Note: the PDK is modified. The flow below ran on ASAP7 with modified .lib files, in which the cells' delays, pin capacitances and power were randomly rescaled. The results are therefore not those of the original ASAP7. The other PDK files (.lef, .gds, wire RC) are unchanged.

===== src/rtl/rv_core_pkg.sv =====
// Shared core definitions: fetch FSM state encoding and default PC-unit geometry.
package rv_core_pkg;

  typedef enum logic [1:0] {
    BOOT = 2'd0,
    RUN  = 2'd1,
    TRAP = 2'd2,
    HALT = 2'd3
  } state_t;

  localparam int          DEF_XLEN         = 32;
  localparam logic [31:0] DEF_RESET_VECTOR = 32'h0000_0000;
  localparam logic [31:0] DEF_TRAP_VECTOR  = 32'h0000_0100;
  localparam int          INC_BYTES        = 4;
  localparam int          DEF_ALIGN_BITS   = 2;

endpackage


===== src/rtl/pc_fetch_unit_if.sv =====
// Fetch request channel between the PC unit (master) and instruction memory (slave).
interface pc_fetch_unit_if
  import rv_core_pkg::*;
#(
  parameter int XLEN = DEF_XLEN
);
  logic [XLEN-1:0] o_pc;
  logic            o_fetch_valid;
  logic            i_fetch_ready;
  logic            o_fetch_kill;

  modport master (
    output o_pc,
    output o_fetch_valid,
    output o_fetch_kill,
    input  i_fetch_ready
  );

  modport slave (
    input  o_pc,
    input  o_fetch_valid,
    input  o_fetch_kill,
    output i_fetch_ready
  );
endinterface


===== src/rtl/pc_next_sel.sv =====
// Priority mux for the fetch unit: picks next PC, next EPC, next state and the
// kill/misaligned pulse enables from the current state and this cycle's events.
module pc_next_sel
  import rv_core_pkg::*;
#(
  parameter int              XLEN        = DEF_XLEN,
  parameter logic [XLEN-1:0] TRAP_VECTOR = XLEN'(DEF_TRAP_VECTOR),
  parameter int              INC         = INC_BYTES,
  parameter int              ALIGN_BITS  = DEF_ALIGN_BITS
) (
  input  state_t          state,
  input  logic [XLEN-1:0] pc,
  input  logic [XLEN-1:0] epc,
  input  logic            pc_write,
  input  logic            fetch_ready,
  input  logic            redirect_valid,
  input  logic [XLEN-1:0] redirect_pc,
  input  logic            trap,
  input  logic            trap_ret,
  output state_t          state_next,
  output logic [XLEN-1:0] pc_next,
  output logic [XLEN-1:0] epc_next,
  output logic            kill_next,
  output logic            misaligned_next
);

  localparam logic [XLEN-1:0] INC_V = XLEN'(INC);

  logic target_misaligned;
  logic fault;

  assign target_misaligned = redirect_valid && (redirect_pc[ALIGN_BITS-1:0] != '0);
  assign fault             = trap || target_misaligned;

  always_comb begin
    state_next      = state;
    pc_next         = pc;
    epc_next        = epc;
    kill_next       = 1'b0;
    misaligned_next = 1'b0;
    case (state)
      BOOT: state_next = RUN;
      RUN, TRAP: begin
        if (fault) begin
          // A fault while already in the handler cannot be recovered: park in HALT
          if (state == TRAP) begin
            state_next = HALT;
          end else begin
            epc_next        = pc;
            pc_next         = TRAP_VECTOR;
            state_next      = TRAP;
            kill_next       = 1'b1;
            misaligned_next = !trap;
          end
        end else if (redirect_valid) begin
          pc_next   = redirect_pc;
          kill_next = 1'b1;
        end else if (trap_ret && (state == TRAP)) begin
          pc_next    = epc;
          state_next = RUN;
          kill_next  = 1'b1;
        end else if (fetch_ready && pc_write) begin
          pc_next = pc + INC_V;
        end
      end
      default: ;
    endcase
  end

endmodule


===== src/rtl/pc_fetch_unit.sv =====
// Program counter / fetch request generator: holds PC, EPC and the BOOT/RUN/TRAP/HALT
// state, and drives the fetch channel toward instruction memory.
module pc_fetch_unit
  import rv_core_pkg::*;
#(
  parameter int              XLEN         = DEF_XLEN,
  parameter logic [XLEN-1:0] RESET_VECTOR = XLEN'(DEF_RESET_VECTOR),
  parameter logic [XLEN-1:0] TRAP_VECTOR  = XLEN'(DEF_TRAP_VECTOR),
  parameter int              INC          = INC_BYTES,
  parameter int              ALIGN_BITS   = DEF_ALIGN_BITS
) (
  input  logic                   clk,
  input  logic                   reset,
  pc_fetch_unit_if.master        fetch,
  input  logic                   i_PCWrite,
  input  logic                   i_redirect_valid,
  input  logic [XLEN-1:0]        i_redirect_pc,
  input  logic                   i_trap,
  input  logic                   i_trap_ret,
  output logic [XLEN-1:0]        o_epc,
  output logic                   o_misaligned,
  output logic                   o_halted
);

  state_t          state_q, state_d;
  logic [XLEN-1:0] pc_q, pc_d;
  logic [XLEN-1:0] epc_q, epc_d;
  logic            kill_q, kill_d;
  logic            mis_q, mis_d;
  logic            fetch_valid;
  logic            halted;

  pc_next_sel #(
    .XLEN        (XLEN),
    .TRAP_VECTOR (TRAP_VECTOR),
    .INC         (INC),
    .ALIGN_BITS  (ALIGN_BITS)
  ) u_sel (
    .state           (state_q),
    .pc              (pc_q),
    .epc             (epc_q),
    .pc_write        (i_PCWrite),
    .fetch_ready     (fetch.i_fetch_ready),
    .redirect_valid  (i_redirect_valid),
    .redirect_pc     (i_redirect_pc),
    .trap            (i_trap),
    .trap_ret        (i_trap_ret),
    .state_next      (state_d),
    .pc_next         (pc_d),
    .epc_next        (epc_d),
    .kill_next       (kill_d),
    .misaligned_next (mis_d)
  );

  always_ff @(posedge clk) begin
    if (reset) begin
      state_q <= BOOT;
      pc_q    <= RESET_VECTOR;
      epc_q   <= '0;
      kill_q  <= 1'b0;
      mis_q   <= 1'b0;
    end else begin
      state_q <= state_d;
      pc_q    <= pc_d;
      epc_q   <= epc_d;
      kill_q  <= kill_d;
      mis_q   <= mis_d;
    end
  end

  always_comb begin
    fetch_valid = 1'b0;
    halted      = 1'b0;
    case (state_q)
      RUN, TRAP: fetch_valid = 1'b1;
      HALT:      halted      = 1'b1;
      default:   ;
    endcase
  end

  assign fetch.o_pc          = pc_q;
  assign fetch.o_fetch_valid = fetch_valid;
  assign fetch.o_fetch_kill  = kill_q;
  assign o_epc               = epc_q;
  assign o_misaligned        = mis_q;
  assign o_halted            = halted;

endmodule


===== src/flat_wrapper.sv =====
// flat-port wrapper written by rule: the top's interface ports become plain ports
module pc_fetch_unit_flat import rv_core_pkg::*;
#(
  parameter int              XLEN         = DEF_XLEN,
  parameter logic [XLEN-1:0] RESET_VECTOR = XLEN'(DEF_RESET_VECTOR),
  parameter logic [XLEN-1:0] TRAP_VECTOR  = XLEN'(DEF_TRAP_VECTOR),
  parameter int              INC          = INC_BYTES,
  parameter int              ALIGN_BITS   = DEF_ALIGN_BITS
)
  (clk, reset, i_PCWrite, i_redirect_valid, i_redirect_pc, i_trap, i_trap_ret, o_epc, o_misaligned, o_halted, fetch_o_pc, fetch_o_fetch_valid, fetch_o_fetch_kill, fetch_i_fetch_ready);
  pc_fetch_unit_if #(.XLEN(XLEN)) fetch_i ();
  input  logic clk;
  input  logic reset;
  input  logic i_PCWrite;
  input  logic i_redirect_valid;
  input  logic [XLEN-1:0] i_redirect_pc;
  input  logic i_trap;
  input  logic i_trap_ret;
  output logic [XLEN-1:0] o_epc;
  output logic o_misaligned;
  output logic o_halted;
  output wire logic [$bits(fetch_i.o_pc)-1:0] fetch_o_pc;
  output wire logic [$bits(fetch_i.o_fetch_valid)-1:0] fetch_o_fetch_valid;
  output wire logic [$bits(fetch_i.o_fetch_kill)-1:0] fetch_o_fetch_kill;
  input wire logic [$bits(fetch_i.i_fetch_ready)-1:0] fetch_i_fetch_ready;
  assign fetch_o_pc = fetch_i.o_pc;
  assign fetch_o_fetch_valid = fetch_i.o_fetch_valid;
  assign fetch_o_fetch_kill = fetch_i.o_fetch_kill;
  assign fetch_i.i_fetch_ready = fetch_i_fetch_ready;
  pc_fetch_unit #(.XLEN(XLEN), .RESET_VECTOR(RESET_VECTOR), .TRAP_VECTOR(TRAP_VECTOR), .INC(INC), .ALIGN_BITS(ALIGN_BITS)) u_core (.clk(clk), .reset(reset), .fetch(fetch_i), .i_PCWrite(i_PCWrite), .i_redirect_valid(i_redirect_valid), .i_redirect_pc(i_redirect_pc), .i_trap(i_trap), .i_trap_ret(i_trap_ret), .o_epc(o_epc), .o_misaligned(o_misaligned), .o_halted(o_halted));
endmodule

===== config.mk =====
export PLATFORM = asap7
export DESIGN_NAME = pc_fetch_unit_flat
export DESIGN_NICKNAME = d
export VERILOG_FILES = /design/src/rtl/rv_core_pkg.sv /design/src/rtl/pc_fetch_unit_if.sv /design/src/rtl/pc_next_sel.sv /design/src/rtl/pc_fetch_unit.sv /design/src/flat_wrapper.sv
export SDC_FILE = /design/constraint.sdc
export NUM_CORES = 1
export LEC_CHECK = 0
export BUFFER_PORTS_ARGS = -buffer_cell BUFx2_ASAP7_75t_R
export CAP_MARGIN = 0
export CORE_ASPECT_RATIO = 1.25
export CORE_UTILIZATION = 25
export CORNER = TC
export CTS_CLUSTER_DIAMETER = 40
export DETAILED_ROUTE_END_ITERATION = 8
export GPL_ROUTABILITY_DRIVEN = 0
export PLACE_DENSITY = 0.46
export SYNTH_ARGS = -nofsm -noshare
export SYNTH_HDL_FRONTEND = slang
export SYNTH_SLANG_ARGS = --single-unit
export TC_NLDM_LIB_FILES = /design/modified/asap7sc7p5t_AO_RVT_TT_nldm_211120.lib /design/modified/asap7sc7p5t_INVBUF_RVT_TT_nldm_220122.lib /design/modified/asap7sc7p5t_OA_RVT_TT_nldm_211120.lib /design/modified/asap7sc7p5t_SIMPLE_RVT_TT_nldm_211120.lib /design/modified/asap7sc7p5t_SEQ_RVT_TT_nldm_220123.lib

===== constraint.sdc =====
# times in ps, capacitances in fF
create_clock -name clk -period 442 [get_ports clk]
set_clock_uncertainty 15 [all_clocks]
set_input_delay 44.2 -clock clk [delete_from_list [all_inputs] [get_ports clk]]
set_output_delay 44.2 -clock clk [all_outputs]
set_load 1 [all_outputs]

===== asap7_excerpts/config.mk =====
# Some lines of asap7/config.mk
# A value set with ?= is a default, which the design's own settings replace.
export DONT_USE_CELLS          = *x1p*_ASAP7* *xp*_ASAP7*
export DONT_USE_CELLS          += SDF* ICG*
export MIN_ROUTING_LAYER       ?= M2
export MIN_CLK_ROUTING_LAYER   ?= M4
export MAX_ROUTING_LAYER       ?= M7

===== asap7_excerpts/tech.lef =====
# Some lines of asap7/lef/asap7_tech_1x_201209.lef
LAYER M2
  TYPE ROUTING ;
  DIRECTION HORIZONTAL ;
  WIDTH 0.018 ;
  PITCH 0.045 0.036 ;
END M2
LAYER M3
  TYPE ROUTING ;
  DIRECTION VERTICAL ;
  PITCH 0.036 ;
  WIDTH 0.018 ;
END M3
LAYER M4
  TYPE ROUTING ;
  DIRECTION HORIZONTAL ;
  PITCH 0.048 ;
  WIDTH 0.024 ;
END M4
LAYER M5
  TYPE ROUTING ;
  DIRECTION VERTICAL ;
  PITCH 0.048 ;
  WIDTH 0.024 ;
END M5
LAYER M6
  TYPE ROUTING ;
  DIRECTION HORIZONTAL ;
  PITCH 0.064 ;
  WIDTH 0.032 ;
END M6
LAYER M7
  TYPE ROUTING ;
  DIRECTION VERTICAL ;
  PITCH 0.064 ;
  WIDTH 0.032 ;
  TYPE ROUTING ;
  DIRECTION VERTICAL ;
END M7
# Some lines of asap7/lef/asap7sc7p5t_28_R_1x_220121a.lef
SITE asap7sc7p5t
  CLASS CORE ;
  SIZE 0.054 BY 0.270 ;
END asap7sc7p5t

===== asap7_excerpts/setRC.tcl =====
# Some lines of asap7/setRC.tcl
# Resistance in kohm and capacitance in fF, per um of wire. Final timing uses extracted values instead.
set_layer_rc -layer M2 -resistance 4.62311E-02 -capacitance 1.84542E-01
set_layer_rc -layer M3 -resistance 3.63251E-02 -capacitance 1.53955E-01
set_layer_rc -layer M4 -resistance 2.03083E-02 -capacitance 1.89434E-01
set_layer_rc -layer M5 -resistance 1.93005E-02 -capacitance 1.71593E-01
set_layer_rc -layer M6 -resistance 1.18619E-02 -capacitance 1.76146E-01
set_layer_rc -layer M7 -resistance 1.25311E-02 -capacitance 1.47030E-01
set_wire_rc -signal -resistance 3.23151E-02 -capacitance 1.73323E-01
set_wire_rc -clock -resistance 5.13971E-02 -capacitance 1.44549E-01

===== asap7_excerpts/modified/cells.lib =====
/* Modified .lib (not the original ASAP7 values) */
/* An excerpt, not the whole library; the values are the modified ones that the flow read. It holds,
   for a selection of cell families, the type with the most total area after synthesis of run 1.
   Some cells of the worst setup path after synthesis of run 1 are included. Delay tables are given
   for some arcs of that path, cut to the rows and columns near its slews and loads. Further tables
   are examples, with their first few index points only. All files have the units and conditions of
   the first. Other cells, attributes and tables are omitted. */
/* /design/modified/asap7sc7p5t_AO_RVT_TT_nldm_211120.lib (modified) */
library (asap7sc7p5t_AO_RVT_TT_nldm_211120) {
  delay_model : table_lookup;
  capacitive_load_unit (1,ff);
  leakage_power_unit : "1pW";
  time_unit : "1ps";
  voltage_unit : "1V";
  nom_voltage : 0.7;
  lu_table_template (delay_template_7x7_x1) {
    variable_1 : input_net_transition;
    variable_2 : total_output_net_capacitance;
  }
  cell (AO21x1_ASAP7_75t_R) {
    area : 0.08748;
    leakage_power () {
      value : 172.293;
    }
    pin (Y) {
      direction : output;
      function : "(A1 * A2) + (B)";
    }
    pin (A1) {
      direction : input;
      capacitance : 0.617188;
    }
    pin (A2) {
      direction : input;
      capacitance : 0.632722;
    }
    pin (B) {
      direction : input;
      capacitance : 0.633518;
    }
  }
  cell (AOI211x1_ASAP7_75t_R) {
    area : 0.17496;
    pin (Y) {
      direction : output;
      function : "(!A1 * !B * !C) + (!A2 * !B * !C)";
      timing () {
        related_pin : "A1";
        timing_sense : negative_unate;
        timing_type : combinational;
        cell_rise (delay_template_7x7_x1) {
          index_1 ("10, 20");
          index_2 ("0.72, 1.44");
          values ( \
            "17.6516, 22.7428", \
            "20.274, 25.4269" \
          );
        }
      }
    }
    pin (A1) {
      direction : input;
      capacitance : 0.911701;
    }
    pin (A2) {
      direction : input;
      capacitance : 1.00461;
    }
    pin (B) {
      direction : input;
      capacitance : 0.977546;
    }
    pin (C) {
      direction : input;
      capacitance : 1.07025;
    }
  }
}
/* /design/modified/asap7sc7p5t_INVBUF_RVT_TT_nldm_220122.lib (modified) */
library (asap7sc7p5t_INVBUF_RVT_TT_nldm_211120) {
  lu_table_template (delay_template_7x7_x1) {
    variable_1 : input_net_transition;
    variable_2 : total_output_net_capacitance;
  }
  power_lut_template (power_template_7x7_x1) {
    variable_1 : input_transition_time;
    variable_2 : total_output_net_capacitance;
  }
  cell (BUFx2_ASAP7_75t_R) {
    area : 0.0729;
    leakage_power () {
      value : 163.711;
    }
    pin (Y) {
      direction : output;
      function : "A";
      internal_power () {
        related_pin : "A";
        rise_power (power_template_7x7_x1) {
          index_1 ("5, 10");
          index_2 ("1.44, 2.88, 5.76");
          values ( \
            "0.126869, 0.132936, 0.138415", \
            "0.124208, 0.129771, 0.135976" \
          );
        }
      }
    }
    pin (A) {
      direction : input;
      capacitance : 0.68922;
    }
  }
  cell (BUFx3_ASAP7_75t_R) {
    area : 0.08748;
    pin (Y) {
      direction : output;
      function : "A";
      timing () {
        related_pin : "A";
        timing_sense : positive_unate;
        timing_type : combinational;
        cell_fall (delay_template_7x7_x1) {
          index_1 ("5, 10, 20, 40");
          index_2 ("2.88, 5.76, 11.52");
          values ( \
            "12.452, 14.9328, 19.3218", \
            "13.5738, 16.0536, 20.4575", \
            "15.996, 18.462, 22.7542", \
            "20.168, 22.7158, 27.1361" \
          );
        }
      }
    }
    pin (A) {
      direction : input;
      capacitance : 0.812171;
    }
  }
  cell (INVx1_ASAP7_75t_R) {
    area : 0.04374;
    leakage_power () {
      value : 43.485;
    }
    pin (Y) {
      direction : output;
      function : "!A";
      timing () {
        related_pin : "A";
        timing_sense : negative_unate;
        timing_type : combinational;
        cell_rise (delay_template_7x7_x1) {
          index_1 ("5, 10");
          index_2 ("0.72, 1.44");
          values ( \
            "8.35765, 11.9079", \
            "10.5262, 14.0552" \
          );
        }
      }
    }
    pin (A) {
      direction : input;
      capacitance : 0.607529;
    }
  }
}
/* /design/modified/asap7sc7p5t_OA_RVT_TT_nldm_211120.lib (modified) */
library (asap7sc7p5t_OA_RVT_TT_nldm_211120) {
  lu_table_template (delay_template_7x7_x1) {
    variable_1 : input_net_transition;
    variable_2 : total_output_net_capacitance;
  }
  power_lut_template (power_template_7x7_x1) {
    variable_1 : input_transition_time;
    variable_2 : total_output_net_capacitance;
  }
  cell (OA211x2_ASAP7_75t_R) {
    area : 0.11664;
    leakage_power () {
      value : 163.199;
    }
    pin (Y) {
      direction : output;
      function : "(A1 * B * C) + (A2 * B * C)";
      internal_power () {
        related_pin : "C";
        when : "(!A1 * A2 * B)";
        rise_power (power_template_7x7_x1) {
          index_1 ("5, 10");
          index_2 ("1.44, 2.88");
          values ( \
            "0.226239, 0.233671", \
            "0.22387, 0.231468" \
          );
        }
      }
    }
    pin (A1) {
      direction : input;
      capacitance : 0.419759;
    }
    pin (A2) {
      direction : input;
      capacitance : 0.444541;
    }
    pin (B) {
      direction : input;
      capacitance : 0.338678;
    }
    pin (C) {
      direction : input;
      capacitance : 0.34783;
    }
  }
  cell (OA31x2_ASAP7_75t_R) {
    area : 0.2187;
    pin (Y) {
      direction : output;
      function : "(A1 * B1) + (A2 * B1) + (A3 * B1)";
      timing () {
        related_pin : "A1";
        timing_sense : positive_unate;
        timing_type : combinational;
        cell_rise (delay_template_7x7_x1) {
          index_1 ("20, 40");
          index_2 ("1.44, 2.88");
          values ( \
            "26.0911, 29.3402", \
            "31.3826, 34.6181" \
          );
        }
      }
    }
    pin (A1) {
      direction : input;
      capacitance : 0.75831;
    }
    pin (A2) {
      direction : input;
      capacitance : 0.762233;
    }
    pin (A3) {
      direction : input;
      capacitance : 0.91473;
    }
    pin (B1) {
      direction : input;
      capacitance : 0.431548;
    }
  }
}
/* /design/modified/asap7sc7p5t_SIMPLE_RVT_TT_nldm_211120.lib (modified) */
library (asap7sc7p5t_SIMPLE_RVT_TT_nldm_211120) {
  lu_table_template (delay_template_7x7_x1) {
    variable_1 : input_net_transition;
    variable_2 : total_output_net_capacitance;
  }
  cell (AND2x2_ASAP7_75t_R) {
    area : 0.08748;
    leakage_power () {
      value : 236.662;
    }
    pin (Y) {
      direction : output;
      function : "(A * B)";
      timing () {
        related_pin : "A";
        timing_sense : positive_unate;
        timing_type : combinational;
        cell_rise (delay_template_7x7_x1) {
          index_1 ("5, 10, 20");
          index_2 ("1.44, 2.88");
          values ( \
            "17.267, 20.451", \
            "18.3433, 21.5178", \
            "20.3947, 23.5637" \
          );
        }
      }
    }
    pin (A) {
      direction : input;
      capacitance : 0.425327;
    }
    pin (B) {
      direction : input;
      capacitance : 0.463163;
    }
  }
  cell (NAND2x1_ASAP7_75t_R) {
    area : 0.08748;
    leakage_power () {
      value : 103.096;
    }
    pin (Y) {
      direction : output;
      function : "(!A) + (!B)";
      timing () {
        related_pin : "A";
        timing_sense : negative_unate;
        timing_type : combinational;
        cell_rise (delay_template_7x7_x1) {
          index_1 ("5, 10");
          index_2 ("0.72, 1.44");
          values ( \
            "11.4148, 14.6754", \
            "13.3018, 16.6694" \
          );
        }
      }
    }
    pin (A) {
      direction : input;
      capacitance : 0.861459;
    }
    pin (B) {
      direction : input;
      capacitance : 0.861588;
    }
  }
  cell (NOR2x1_ASAP7_75t_R) {
    area : 0.08748;
    leakage_power () {
      value : 92.731;
    }
    pin (Y) {
      direction : output;
      function : "(!A * !B)";
      timing () {
        related_pin : "A";
        timing_sense : negative_unate;
        timing_type : combinational;
        cell_rise (delay_template_7x7_x1) {
          index_1 ("5, 10");
          index_2 ("0.72, 1.44, 2.88");
          values ( \
            "9.4011, 12.243, 17.8417", \
            "10.9242, 13.7885, 19.4163" \
          );
        }
      }
    }
    pin (A) {
      direction : input;
      capacitance : 1.23167;
    }
    pin (B) {
      direction : input;
      capacitance : 1.25113;
    }
  }
  cell (OR3x1_ASAP7_75t_R) {
    area : 0.08748;
    leakage_power () {
      value : 73.102;
    }
    pin (Y) {
      direction : output;
      function : "(A) + (B) + (C)";
    }
    pin (A) {
      direction : input;
      capacitance : 0.496868;
    }
    pin (B) {
      direction : input;
      capacitance : 0.464572;
    }
    pin (C) {
      direction : input;
      capacitance : 0.464812;
    }
  }
  cell (OR5x1_ASAP7_75t_R) {
    area : 0.11664;
    pin (Y) {
      direction : output;
      function : "(A) + (B) + (C) + (D) + (E)";
      timing () {
        related_pin : "D";
        timing_sense : positive_unate;
        timing_type : combinational;
        cell_fall (delay_template_7x7_x1) {
          index_1 ("5, 10, 20");
          index_2 ("0.72, 1.44, 2.88");
          values ( \
            "39.3279, 43.3061, 49.716", \
            "40.3268, 44.3252, 50.7087", \
            "42.1052, 46.0879, 52.4933" \
          );
        }
      }
    }
    pin (A) {
      direction : input;
      capacitance : 0.433995;
    }
    pin (B) {
      direction : input;
      capacitance : 0.39452;
    }
    pin (C) {
      direction : input;
      capacitance : 0.393125;
    }
    pin (D) {
      direction : input;
      capacitance : 0.393654;
    }
    pin (E) {
      direction : input;
      capacitance : 0.424993;
    }
  }
  cell (XNOR2x2_ASAP7_75t_R) {
    area : 0.16038;
    leakage_power () {
      value : 231.806;
    }
    pin (Y) {
      direction : output;
      function : "(A * B) + (!A * !B)";
      timing () {
        related_pin : "A";
        timing_sense : positive_unate;
        timing_type : combinational;
        when : "B";
        cell_rise (delay_template_7x7_x1) {
          index_1 ("5, 10");
          index_2 ("1.44, 2.88");
          values ( \
            "18.3222, 21.4143", \
            "19.2882, 22.3799" \
          );
        }
      }
    }
    pin (A) {
      direction : input;
      capacitance : 1.21582;
    }
    pin (B) {
      direction : input;
      capacitance : 1.17544;
    }
  }
}
/* /design/modified/asap7sc7p5t_SEQ_RVT_TT_nldm_220123.lib (modified) */
library (asap7sc7p5t_SEQ_RVT_TT_nldm_220123) {
  lu_table_template (delay_template_7x7) {
    variable_1 : input_net_transition;
    variable_2 : total_output_net_capacitance;
  }
  power_lut_template (passive_power_template_7x1) {
    variable_1 : input_transition_time;
  }
  cell (DFFHQNx1_ASAP7_75t_R) {
    area : 0.2916;
    leakage_power () {
      value : 351.498;
    }
    pin (QN) {
      direction : output;
      function : "IQN";
      timing () {
        related_pin : "CLK";
        timing_sense : non_unate;
        timing_type : rising_edge;
        cell_fall (delay_template_7x7) {
          index_1 ("5, 10");
          index_2 ("2.88, 5.76, 11.52");
          values ( \
            "61.3027, 74.226, 95.6829", \
            "63.1104, 76.0342, 97.4858" \
          );
        }
      }
    }
    pin (CLK) {
      direction : input;
      capacitance : 0.43201;
      internal_power () {
        when : "(!D * !QN)";
        fall_power (passive_power_template_7x1) {
          index_1 ("5, 10, 20");
          values ( \
            "0.504977, 0.501956, 0.496765" \
          );
        }
      }
    }
    pin (D) {
      direction : input;
      capacitance : 0.508528;
    }
    ff (IQN,IQNN) {
      clocked_on : "CLK";
      next_state : "!D";
    }
  }
}

Results with the modified .lib:
* Yosys cells after proc, flatten, opt, wreduce, memory -nomap -nowiden
Cells that the tools add are included.
** Storage, ports and cells
- Logic and storage cells :: 46
- Input port bits :: 39
- Register bits :: 68
- Output and inout port bits :: 68
** Cells by class
- Bitwise operators :: 3
- Reduce and logical (&&, ||, !) cells :: 15
- Equal/unequal tests :: 6
- Add/sub/neg operators :: 1
- Muxes and demuxes :: 16
** Operator list (number)
- $mux W32 :: 5
- $add A32 B3 Y32 const B :: 1
- $reduce_and A3 Y1 :: 3
- $mux W1 :: 7
- $mux W2 :: 3
- $ne A3 B3 Y1 const B :: 2
- $eq A2 B2 Y1 const B :: 2
- $pmux W2 S2 :: 1
- $reduce_bool A2 Y1 :: 2
- $reduce_bool A4 Y1 :: 1
- $reduce_or A2 Y1 :: 2
- $reduce_or A4 Y1 :: 1
- $logic_and A1 B1 Y1 :: 3
- $not A1 Y1 :: 3
- $eq A2 B1 Y1 const B :: 1
- $logic_not A2 Y1 :: 1
- $ne A2 B2 Y1 const B :: 1
- $logic_not A1 Y1 :: 1
- $logic_or A1 B1 Y1 :: 1

* Longest topological paths before layout
Gate-level depths: netlist of run 1.
- Depth in word-level cells :: 6
- Depth in mapped cells :: 9
- Depth with buffers taken out :: 5

* Modules after synthesis
A second synthesis of run 1 with hierarchy kept.
** Second synthesis, totals
- Cells, all modules :: 523
- Area, all modules :: 62.898 µm²
** By module, submodules not included
- pc_next_sel :: sequential area each 0.000 µm², times used 1, cells an instance 309, area each 31.551 µm²
- pc_fetch_unit :: sequential area each 19.829 µm², times used 1, cells an instance 214, area each 31.347 µm²

* Worst setup path after synthesis of run 1
OpenSTA, ideal clock, no wires.
- Kind :: reg2reg
- From :: register u_core.pc_q[7] (netlist: u_core.fetch.o_pc[7])
- To :: register u_core.pc_q[31] (netlist: u_core.fetch.o_pc[31])
- Setup time :: 16.9 ps
- Slack :: 137.5 ps
- Data arrival time :: 272.6 ps
- Cell stages (with the launch flop) :: 9
- Required time :: 410.1 ps
- Period minus slack after synthesis :: 304.5 ps
- Path buffers :: 3
- Cell sequence :: DFFHQNx1 > OR4x1 > BUFx2 > OR3x1 > BUFx3 > BUFx3 > OR5x1 > AOI211x1 > OA31x2
** Between the ends
- Longest elaborated chain between the ends :: 5
** RTL lines
- start, declared :: RTL line pc_fetch_unit.sv:26 : logic [XLEN-1:0] pc_q, pc_d;
- start signal, assigned :: RTL line pc_fetch_unit.sv:64 : pc_q <= pc_d;
- $add A32 B3 Y32 :: RTL line pc_next_sel.sv:63 : pc_next = pc + INC_V;
- $mux W32 :: RTL line pc_next_sel.sv:62 : end else if (fetch_ready && pc_write) begin
- $mux W32 :: RTL line pc_next_sel.sv:58 : end else if (trap_ret && (state == TRAP)) begin
- $mux W32 :: RTL line pc_next_sel.sv:55 : end else if (redirect_valid) begin
- $mux W32 :: RTL line pc_next_sel.sv:44 : if (fault) begin
No other way between the ends. The select of a mux whose other input is x is not followed.
A chain may end at the register's enable or synchronous reset.

* Worst setup path after layout of run 1
- From :: register u_core.pc_q[2] (netlist: u_core.fetch.o_pc[2])
- To :: register u_core.pc_q[16] (netlist: u_core.fetch.o_pc[16])
Same word-level chain as after synthesis.

* Use of the excerpt's cells after synthesis of run 1
** Cells by type
- DFFHQNx1 :: number 68, total area 19.829 µm²
- OA211x2 :: number 47, total area 5.482 µm²
- BUFx2 :: number 70, total area 5.103 µm²
- OR3x1 :: number 44, total area 3.849 µm²
- INVx1 :: number 78, total area 3.412 µm²
- NAND2x1 :: number 29, total area 2.537 µm²
- OA31x2 :: number 10, total area 2.187 µm²
- AO21x1 :: number 22, total area 1.925 µm²
- AND2x2 :: number 21, total area 1.837 µm²
- AOI211x1 :: number 7, total area 1.225 µm²
- OR5x1 :: number 10, total area 1.166 µm²
- NOR2x1 :: number 11, total area 0.962 µm²
- XNOR2x2 :: number 4, total area 0.642 µm²
- BUFx3 :: number 4, total area 0.350 µm²
- other types (23) :: number 143, total area 16.665 µm²
- all cells :: number 568, total area 67.170 µm²

* Worst setup path after synthesis of run 1, arc by arc
OpenSTA, ideal clock, no wires.
** Launch
- Kind :: reg2reg
- Launch clock arrival :: 0.0 ps
** Arc by arc
- DFFHQNx1 :: timing arc CLK -> QN, edges rise -> fall, input slew 0.0 ps, fanout 7, output load 4.61 fF, cell delay 67.3 ps, output arrival 67.3 ps
- OR4x1 :: timing arc A -> Y, edges fall -> fall, input slew 47.7 ps, fanout 1, output load 0.69 fF, cell delay 37.1 ps, output arrival 104.3 ps
- BUFx2 :: timing arc A -> Y, edges fall -> fall, input slew 12.6 ps, fanout 7, output load 5.20 fF, cell delay 18.7 ps, output arrival 123.1 ps
- OR3x1 :: timing arc B -> Y, edges fall -> fall, input slew 14.4 ps, fanout 2, output load 1.30 fF, cell delay 28.6 ps, output arrival 151.7 ps
- BUFx3 :: timing arc A -> Y, edges fall -> fall, input slew 14.0 ps, fanout 10, output load 4.92 fF, cell delay 16.3 ps, output arrival 168.0 ps
- BUFx3 :: timing arc A -> Y, edges fall -> fall, input slew 10.4 ps, fanout 10, output load 8.00 fF, cell delay 17.9 ps, output arrival 185.8 ps
- OR5x1 :: timing arc D -> Y, edges fall -> fall, input slew 14.7 ps, fanout 1, output load 0.91 fF, cell delay 42.2 ps, output arrival 228.1 ps
- AOI211x1 :: timing arc A1 -> Y, edges fall -> rise, input slew 15.5 ps, fanout 1, output load 0.74 fF, cell delay 19.3 ps, output arrival 247.4 ps
- OA31x2 :: timing arc A1 -> Y, edges rise -> rise, input slew 24.9 ps, fanout 1, output load 0.51 fF, cell delay 25.3 ps, output arrival 272.6 ps
** End of the path
- Data arrival time :: 272.6 ps
- Required time :: 410.1 ps
- Slack :: 137.5 ps

Results with the modified .lib:
==> results of run 1 <==
[cells in the mapped netlist (10+ instances only)]
cell type / n / area share
AOI21x1: 10 / 0.017
BUFx2: 70 / 0.076
OR5x1: 10 / 0.017
OA31x2: 10 / 0.033
OR4x1: 13 / 0.020
OR3x1: 44 / 0.057
OA211x2: 47 / 0.082
INVx1: 78 / 0.051
AND3x1: 11 / 0.014
DFFHQNx1: 68 / 0.30
NAND2x1: 29 / 0.038
AND2x2: 21 / 0.027
OR2x2: 17 / 0.022
OA21x2: 26 / 0.040
NOR2x1: 11 / 0.014
AO21x1: 22 / 0.029
AND4x1: 10 / 0.015
[layout make-up]
| class | count | area [um2] | share of cell area |
|---|---|---|---|
| Inverter | 80 | 3.54 | 0.0468 |
| Tap cell | 134 | 3.91 | 0.0516 |
| Clock buffer | 9 | 0.919 | 0.0121 |
| Timing Repair Buffer | 119 | 8.86 | 0.117 |
| Clock inverter | 7 | 0.612 | 0.00808 |
| Sequential cell | 68 | 19.8 | 0.262 |
| Multi-Input combinational cell | 344 | 38.1 | 0.503 |
[stage by stage]
| stage | instances | worst slack (ps) |
|---|---|---|
| after detailed placement | 745 | 85.3 |
| after floorplan | 568 | 137 |
| after CTS | 761 | 84.4 |
| after global routing | 761 | 74.8 |
| after global placement | 745 | 87.1 |
| final | 761 | 82.8 |
[flip-flops by register name, indices dropped and copies added (netlist names)]
| signal | flops |
|---|---|
| u_core.fetch.o_fetch_kill | 1 |
| u_core.o_epc | 32 |
| u_core.state_q | 2 |
| u_core.o_misaligned | 1 |
| u_core.fetch.o_pc | 32 |
[critical path, delay by kind of cell (launching register included)]
kind                   cells  cell delay, ps
AND/OR/NAND/NOR            2             118
flip-flops                 1              74
AO/OA/AOI/OAI              3             109
buffers and inverters      1              22
[per-layer routing]
metal / vias up / track usage / wire length (um)
M1: 2094 / - / -
M2: 3041 / 0.152 / 774
M3: 331 / 0.145 / 987
M4: 78 / 0.0185 / 138
M5: 2 / 0.0210 / 77
M6: 0 / 0 / 0
M7: - / 0 / 0
[power breakdown]
part | total [mW] | internal, mW | switching (mW)
combinational | 0.103 | 0.0479 | 0.0552
sequential | 0.184 | 0.176 | 0.00816
clock | 0.112 | 0.0359 | 0.0758
[worst min path at each step]
stage / startpoint / endpoint / cells past startpoint
2_1_floorplan: i_trap / u_core.o_misaligned / 2
3_3_place_gp: u_core.fetch.o_pc[0] / u_core.fetch.o_pc[0] / 2
3_5_place_dp: u_core.o_epc[0] / u_core.fetch.o_pc[0] / 2
4_1_cts: i_trap / u_core.o_misaligned / 3
5_1_grt: i_trap / u_core.o_misaligned / 3
6_report: i_trap / u_core.o_misaligned / 3
[kinds of logic after synthesis]
logic type	synth area share
flops	0.295
compound gates	0.307
buf+inv	0.138
xor+xnor	0.00955
simple gates	0.250
==> results.json, run 1 <==
{
  "status": "completed",
  "vias": 5546,
  "critical_path.cell_chain": "OR5x1 > BUFx3 > OR3x1 > AO221x1 > AO221x1 > AOI21x1",
  "start_util": 0.254,
  "max_freq_mhz": 2780,
  "slowest_delay_ps": 75,
  "grt.overflow.total": 0,
  "start_kind": "flip-flop",
  "worst-endpoint-arrival_ps": 372,
  "die_h_um": 20.3,
  "vias_per_cell": 7.29,
  "hold_viol_final": 0,
  "dieArea_um2": 339,
  "cap_violations": 0,
  "p_per_area_nw_per_um2": 5260,
  "route.detailed.drc": 0,
  "synthFlopType": "DFFHQNx1",
  "worstPathRequired_ps": 455,
  "synth_cells": 568,
  "r2r_start": "u_core.fetch.o_pc[2]",
  "ys_seq_area_frac": 0.295,
  "async_reset_ff_frac": 0,
  "dpl-instance-area_um2": 74.2,
  "crit_slowest_cell": "OR3x1",
  "grt_max_degree": 44,
  "clkTransAtPathRegs_ps": 16,
  "cts_setup_buffers": 0,
  "crit_path_frequent_cell": "AO221x1",
  "maxSlewHeadroom": 0.532,
  "grt_pass1_vias": 5237,
  "holdBufCountCts": 0,
  "area_growth_pct": 12.8,
  "power_mw": 0.399,
  "end_kind": "flip-flop",
  "worst-r2r-setup-slack_ps": 83,
  "cts_repair_resize_count": 0,
  "totalWireLength_um": 1980,
  "path_class": "flip-flop to flip-flop",
  "layout_commonest_cell": "BUFx2",
  "die_w_um": 16.7,
  "drt_iter0_drc": 104,
  "fill_cells": 1270,
  "dr.pass1.iters": 4,
  "htreeDepth": 3,
  "cp-startpoint": "u_core.fetch.o_pc[2]",
  "drive_gt1_frac": 0.435,
  "irDropWorstVdd_mv": 1.04,
  "fin_util": 0.286,
  "io_buffers": 106,
  "setup-violations-final": 0,
  "nNetsFinal": 661,
  "ff2ff_path_depth": 6,
  "core_um2": 265,
  "cts_num_sinks": 68,
  "grt_setup_unrepaired": "no",
  "avgSynthCellArea_um2": 0.118,
  "synth_area_um2": 67.2,
  "clock-root-buffer": "BUFx4",
  "ios": 107,
  "cts_tree": "done",
  "std_cell_rows": 67,
  "fin_crit_sh": 0.813,
  "cts_inserted_buffers": 9,
  "power_leakage_nw": 80.5,
  "clkLatencyLatePin_ps": 44,
  "grt_use_total": 0.0696,
  "num_antenna_cells": 0,
  "min_period_ps": 359,
  "timing.hold.ws_ps": 9.77,
  "hpwlAfterDp_um": 1440,
  "final_area_um2": 75.7,
  "maxSlewViolCount": 0,
  "hold_path_class": "primary input to flip-flop",
  "most-common-layout-cells": "BUFx2 (106), INVx1 (77), DFFHQNx1 (68)",
  "path_max_fanout": 20,
  "r2r_end": "u_core.fetch.o_pc[16]",
  "avgRoutedWirePerCell_um": 2.60,
  "critPathCapture": "u_core.fetch.o_pc[16]",
  "synth_nets": 607,
  "fin_setup_tns_ps": 0,
  "ys_seq_elements": 68,
  "grt_pass1_wl_um": 2930,
  "yosysUniqueCellTypes": 37,
  "worst_slew_pin_slew_ps": 150,
  "detail-route-antenna-nets": 0,
  "clk_path_buf_depth": 2,
  "ys_warn_count": 1
}
Power figures use the tool's default switching activity.
==> run 2, diff against run 1 <==
- ABC_AREA: not set -> 1
- PLACE_DENSITY: 0.46 -> 0.48
- clock period: 442 -> 320 ps (I/O delays scaled with it)
Results with the modified .lib:
==> run 2 against run 1 <==
First-iteration DRC count down 38%. Sequential share of layout area down 1.3 points. Clock power up 25%. Via count down 6.2%. Largest power group unchanged. Hold slack worse by 7.0 ps. Maximum frequency up 19%. Global-route usage down 0.19 points. Utilization up 1.6 points. Critical path depth up 4. Routed wire length down 6.9%.
==> results.json, run 2 <==
{
  "grt_use_total": 0.0677,
  "core_um2": 264,
  "grt_setup_unrepaired": "no",
  "clock-root-buffer": "BUFx4",
  "route.detailed.drc": 0,
  "ys_warn_count": 1,
  "worst-endpoint-arrival_ps": 311,
  "die_w_um": 16.6,
  "num_antenna_cells": 0,
  "clkLatencyLatePin_ps": 43,
  "crit_slowest_cell": "DFFHQNx1",
  "fin_crit_sh": 0.940,
  "synth_cells": 595,
  "hpwlAfterDp_um": 1430,
  "end_kind": "flip-flop",
  "avgRoutedWirePerCell_um": 2.17,
  "fin_util": 0.302,
  "vias_per_cell": 6.14,
  "path_max_fanout": 4,
  "p_per_area_nw_per_um2": 7230,
  "grt_pass1_wl_um": 2840,
  "avgSynthCellArea_um2": 0.112,
  "area_growth_pct": 19.4,
  "synth_area_um2": 66.8,
  "worst_slew_pin_slew_ps": 91.3,
  "dr.pass1.iters": 4,
  "cts_tree": "done",
  "ys_top_cells_by_count": "INVx1 (101), OA21x2 (74), DFFHQNx1 (68)",
  "start_util": 0.253,
  "std_cell_rows": 67,
  "slowest_delay_ps": 73,
  "async_reset_ff_frac": 0,
  "yosysMostFrequentCell": "INVx1",
  "hold_path_class": "primary input to flip-flop",
  "grt.overflow.total": 0,
  "nNetsFinal": 747,
  "drive_gt1_frac": 0.380,
  "max_freq_mhz": 3330,
  "detail-route-antenna-nets": 0,
  "irDropWorstVdd_mv": 1.79,
  "synth_largest_area_cell": "DFFHQNx1",
  "power_leakage_nw": 90.5,
  "synth_area_leaders": "DFFHQNx1 (30%), OA21x2 (11%), OAI21x1 (11%), NAND2x1 (8.4%), INVx1 (6.6%)",
  "most-common-layout-cells": "BUFx2 (109), INVx1 (104), OA21x2 (74)",
  "yosysUniqueCellTypes": 28,
  "dieArea_um2": 337,
  "synth_nets": 634,
  "maxSlewViolCount": 0,
  "timing.hold.ws_ps": 2.80,
  "final_area_um2": 79.8,
  "start_kind": "flip-flop",
  "setup-violations-final": 0,
  "hold_viol_final": 0,
  "cts_repair_resize_count": 0,
  "layout_commonest_cell": "BUFx2",
  "min_path_cells": 4,
  "maxSlewHeadroom": 0.715,
  "fin_setup_tns_ps": 0,
  "ys_seq_elements": 68,
  "ios": 107,
  "path_class": "flip-flop to flip-flop",
  "cts_num_sinks": 68,
  "synth_top_area_frac": 0.297,
  "critical_path.cell_chain": "NOR2x1 > NAND2x1 > NOR2x1 > NAND2x1 > OAI21x1 > NAND2x1 > OAI21x1 > INVx1 > OAI21x1 > AOI21x1",
  "vias": 5202,
  "clkTransAtPathRegs_ps": 14,
  "status": "completed",
  "cts_inserted_buffers": 9,
  "place_inst": 828,
  "drt_iter0_drc": 64,
  "worstPathRequired_ps": 330,
  "grt_max_degree": 34,
  "totalWireLength_um": 1840,
  "dpl-instance-area_um2": 78.2,
  "cap_violations": 0,
  "htreeDepth": 3,
  "die_h_um": 20.3,
  "finalNonFillerCells": 847,
  "io_buffers": 106,
  "clk_path_buf_depth": 2,
  "grt_pass1_vias": 5214,
  "min_period_ps": 301,
  "synthFlopType": "DFFHQNx1",
  "ff2ff_path_depth": 10,
  "ys_seq_area_frac": 0.297
}
-- run 2: worst paths after layout --
| kind | startpoint | to | slack [ps] |
|---|---|---|---|
| max | u_core.fetch.o_pc[12] | u_core.fetch.o_pc[31] | 19 |
| min | i_redirect_pc[14] | u_core.fetch.o_pc[14] | 3 |
| max reg2reg | u_core.fetch.o_pc[12] | u_core.fetch.o_pc[31] | 19 |
| min reg2reg | u_core.o_epc[0] | u_core.fetch.o_pc[0] | 53 |
-- run 2: layer usage --
metal  global-route usage  routed length, um  up-vias
M5                 0.0195                 60        0
M6                      0                  0        0
M7                      0                  0        -
M4                 0.0158                 79       67
M1                      -                  -     2137
M3                  0.149                957      176
M2                  0.142                744     2822
-- run 2: per-stage QoR --
stage	total power, mW	worst slack (ps)
after floorplan	0.402	7.29
after global placement	0.445	22.2
after detailed placement	0.445	18.6
after CTS	0.583	18.5
after global routing	0.601	4.59
final	0.577	19.3
-- run 2: what timing repair did --
item,4_1_cts,5_1_grt
hold endpoints to repair,2,1
setup buffers,0,0
hold buffers,2,1
-- run 2: power by group --
| group | leakage, nW | internal, mW | switching [mW] |
|---|---|---|---|
| combinational | 65.6 | 0.0804 | 0.0957 |
| clock | 1.81 | 0.0511 | 0.0891 |
| sequential | 23.1 | 0.249 | 0.0116 |
| total | 90.5 | 0.380 | 0.196 |
-- run 2: area by class of cell --
cell class / instances / area [um2]
tap: 134 / 3.91
clock buffer: 11 / 1.15
multi-input combinational: 395 / 40.1
sequential: 68 / 19.8
inverter: 105 / 4.71
fill: 1349 / 184
timing repair buffer: 129 / 9.81
clock inverter: 5 / 0.248
-- run 2: worst max-delay path, delay by kind of cell (launching register included) --
| family | cells | cell delay, ps |
|---|---|---|
| AO/OA/AOI/OAI | 4 | 45 |
| buffers and inverters | 1 | 11 |
| flip-flops | 1 | 73 |
| AND/OR/NAND/NOR | 5 | 137 |
-- run 2: logic make-up (layout without fill, tap and decap cells) --
logic type | count (synthesis) | count (layout) | share of synthesized area
AOI/OAI and AO/OA | 204 | 204 | 0.333
and+or+nand+nor | 185 | 185 | 0.253
buffers and inverters | 132 | 250 | 0.103
DFF | 68 | 68 | 0.297
xor gates and xnor gates | 6 | 6 | 0.0144
==> run 3, diff against run 2 <==
- ABC_CLOCK_PERIOD_IN_PS: not set -> 320
- PLACE_DENSITY: 0.48 -> 0.43
Results with the modified .lib:
==> run 3 against run 2 <==
Utilization rose by 0.34 points. Largest cell class unchanged. Register-to-register slack got worse by 2 ps. Worst setup slack got worse by 1.6 ps. Critical path type unchanged. Maximum frequency fell by 0.54%.
==> results.json, run 3 (synthesis gave the netlist of run 2 again) <==
{
  "status": "completed",
  "dr.pass1.iters": 4,
  "vias": 5366,
  "die_h_um": 20.3,
  "grt_pass1_wl_um": 2920,
  "critical_path.cell_chain": "INVx3 > OR3x1 > NAND2x2 > INVx1 > BUFx3 > AO21x1 > OAI21x1 > INVx1 > OAI21x1 > AND2x2",
  "core_um2": 264,
  "area_growth_pct": 20.7,
  "path_class": "flip-flop to flip-flop",
  "min_period_ps": 302,
  "hpwlAfterDp_um": 1490,
  "path_max_fanout": 15,
  "most-common-layout-cells": "BUFx2 (109), INVx1 (100), OA21x2 (74)",
  "grt_max_degree": 34,
  "maxSlewHeadroom": 0.666,
  "io_buffers": 106,
  "fin_crit_sh": 0.945,
  "worst-endpoint-arrival_ps": 317,
  "vias_per_cell": 6.29,
  "worst_slew_pin_slew_ps": 107,
  "p_per_area_nw_per_um2": 7310,
  "totalWireLength_um": 1920,
  "htreeDepth": 3,
  "crit_slowest_cell": "DFFHQNx1",
  "drt_iter0_drc": 95,
  "cts_tree": "done",
  "layout_commonest_cell": "BUFx2",
  "clkLatencyLatePin_ps": 43,
  "hold_viol_final": 0,
  "irDropWorstVdd_mv": 1.41,
  "nNetsFinal": 754,
  "clkTransAtPathRegs_ps": 15,
  "clk_path_buf_depth": 2,
  "end_kind": "flip-flop",
  "worst-path-buf-inv": 4,
  "drive_gt1_frac": 0.392,
  "setup-violations-final": 0,
  "fill_cells": 1346,
  "fin_setup_tns_ps": 0,
  "grt_setup_unrepaired": "no",
  "std_cell_rows": 67,
  "route.detailed.drc": 0,
  "start_util": 0.253,
  "max_freq_mhz": 3310,
  "grt_pass1_vias": 5350,
  "grt_use_total": 0.0698,
  "ios": 107,
  "cts_inserted_buffers": 9,
  "clock-root-buffer": "BUFx4",
  "dieArea_um2": 337,
  "cts_num_sinks": 68,
  "grt.overflow.total": 0,
  "power_mw": 0.590,
  "hold_path_class": "primary input to flip-flop",
  "maxSlewViolCount": 0,
  "num_antenna_cells": 0,
  "detail-route-antenna-nets": 0,
  "die_w_um": 16.6,
  "power_leakage_nw": 92.4,
  "avgRoutedWirePerCell_um": 2.25,
  "critPathTopFamily": "simple AND/OR/NAND/NOR gates",
  "worstPathRequired_ps": 335,
  "cap_violations": 0,
  "start_kind": "flip-flop",
  "slowest_delay_ps": 64
}
run 3: final cells by class:
| cell class | count | area [um2] | share of cell area |
|---|---|---|---|
| Timing Repair Buffer | 136 | 10.5 | 0.131 |
| Inverter | 105 | 4.71 | 0.0584 |
| Tap cell | 134 | 3.91 | 0.0484 |
| Multi-Input combinational cell | 395 | 40.2 | 0.498 |
| Sequential cell | 68 | 19.8 | 0.246 |
| Clock inverter | 3 | 0.233 | 0.00289 |
| Clock buffer | 12 | 1.27 | 0.0157 |
run 3: report_power, final:
part | switching, mW | internal, mW
sequential | 0.0110 | 0.248
clock | 0.0934 | 0.0559
combinational | 0.0984 | 0.0825
run 3: metrics by stage:
stage               instance area, um2  setup WS (ps)  cells  hold WS [ps]   util
finish                            80.7           17.7    853          2.36  0.306
global route                      80.7           1.98    853         0.188  0.306
CTS                               80.1           11.9    848         0.164  0.304
detailed placement                78.6           9.70    833          48.3  0.298
global placement                  78.6           14.8    833          48.2  0.298
floorplan                         66.8           7.29    595          32.9      -
run 3: repair_timing:
item,in CTS,in global routing
setup buffers,0,2
endpoints found under the setup margin,0,4
resized for setup,0,1
hold buffers,0,3
hold endpoints to repair,0,3
run 3: final timing paths:
| path | startpoint | end | slack (ps) | cells after the start |
|---|---|---|---|---|
| worst max-delay path | u_core.state_q[0] | u_core.fetch.o_pc[12] | 18 | 10 |
| worst min-delay path | i_redirect_pc[12] | u_core.fetch.o_pc[12] | 2 | 4 |
| worst max register to register | u_core.state_q[0] | u_core.fetch.o_pc[12] | 18 | 10 |
| worst min register to register | u_core.o_epc[0] | u_core.fetch.o_pc[0] | 54 | 2 |
run 3: metal layers:
metal / share of wire / up-vias / routed length [um] / track usage
M6: 0 / 0 / 0 / 0
M5: 0.034 / 0 / 65 / 0.0200
M7: 0 / - / 0 / 0
M3: 0.52 / 205 / 987 / 0.152
M2: 0.40 / 2943 / 764 / 0.145
M4: 0.051 / 68 / 98 / 0.0188
M1: - / 2150 / - / -
run 3: worst min-delay path, delay by kind of cell:
family          cells  cell delay [ps]
compound gates      2               15
buf+inv             1               11
simple gates        1               15
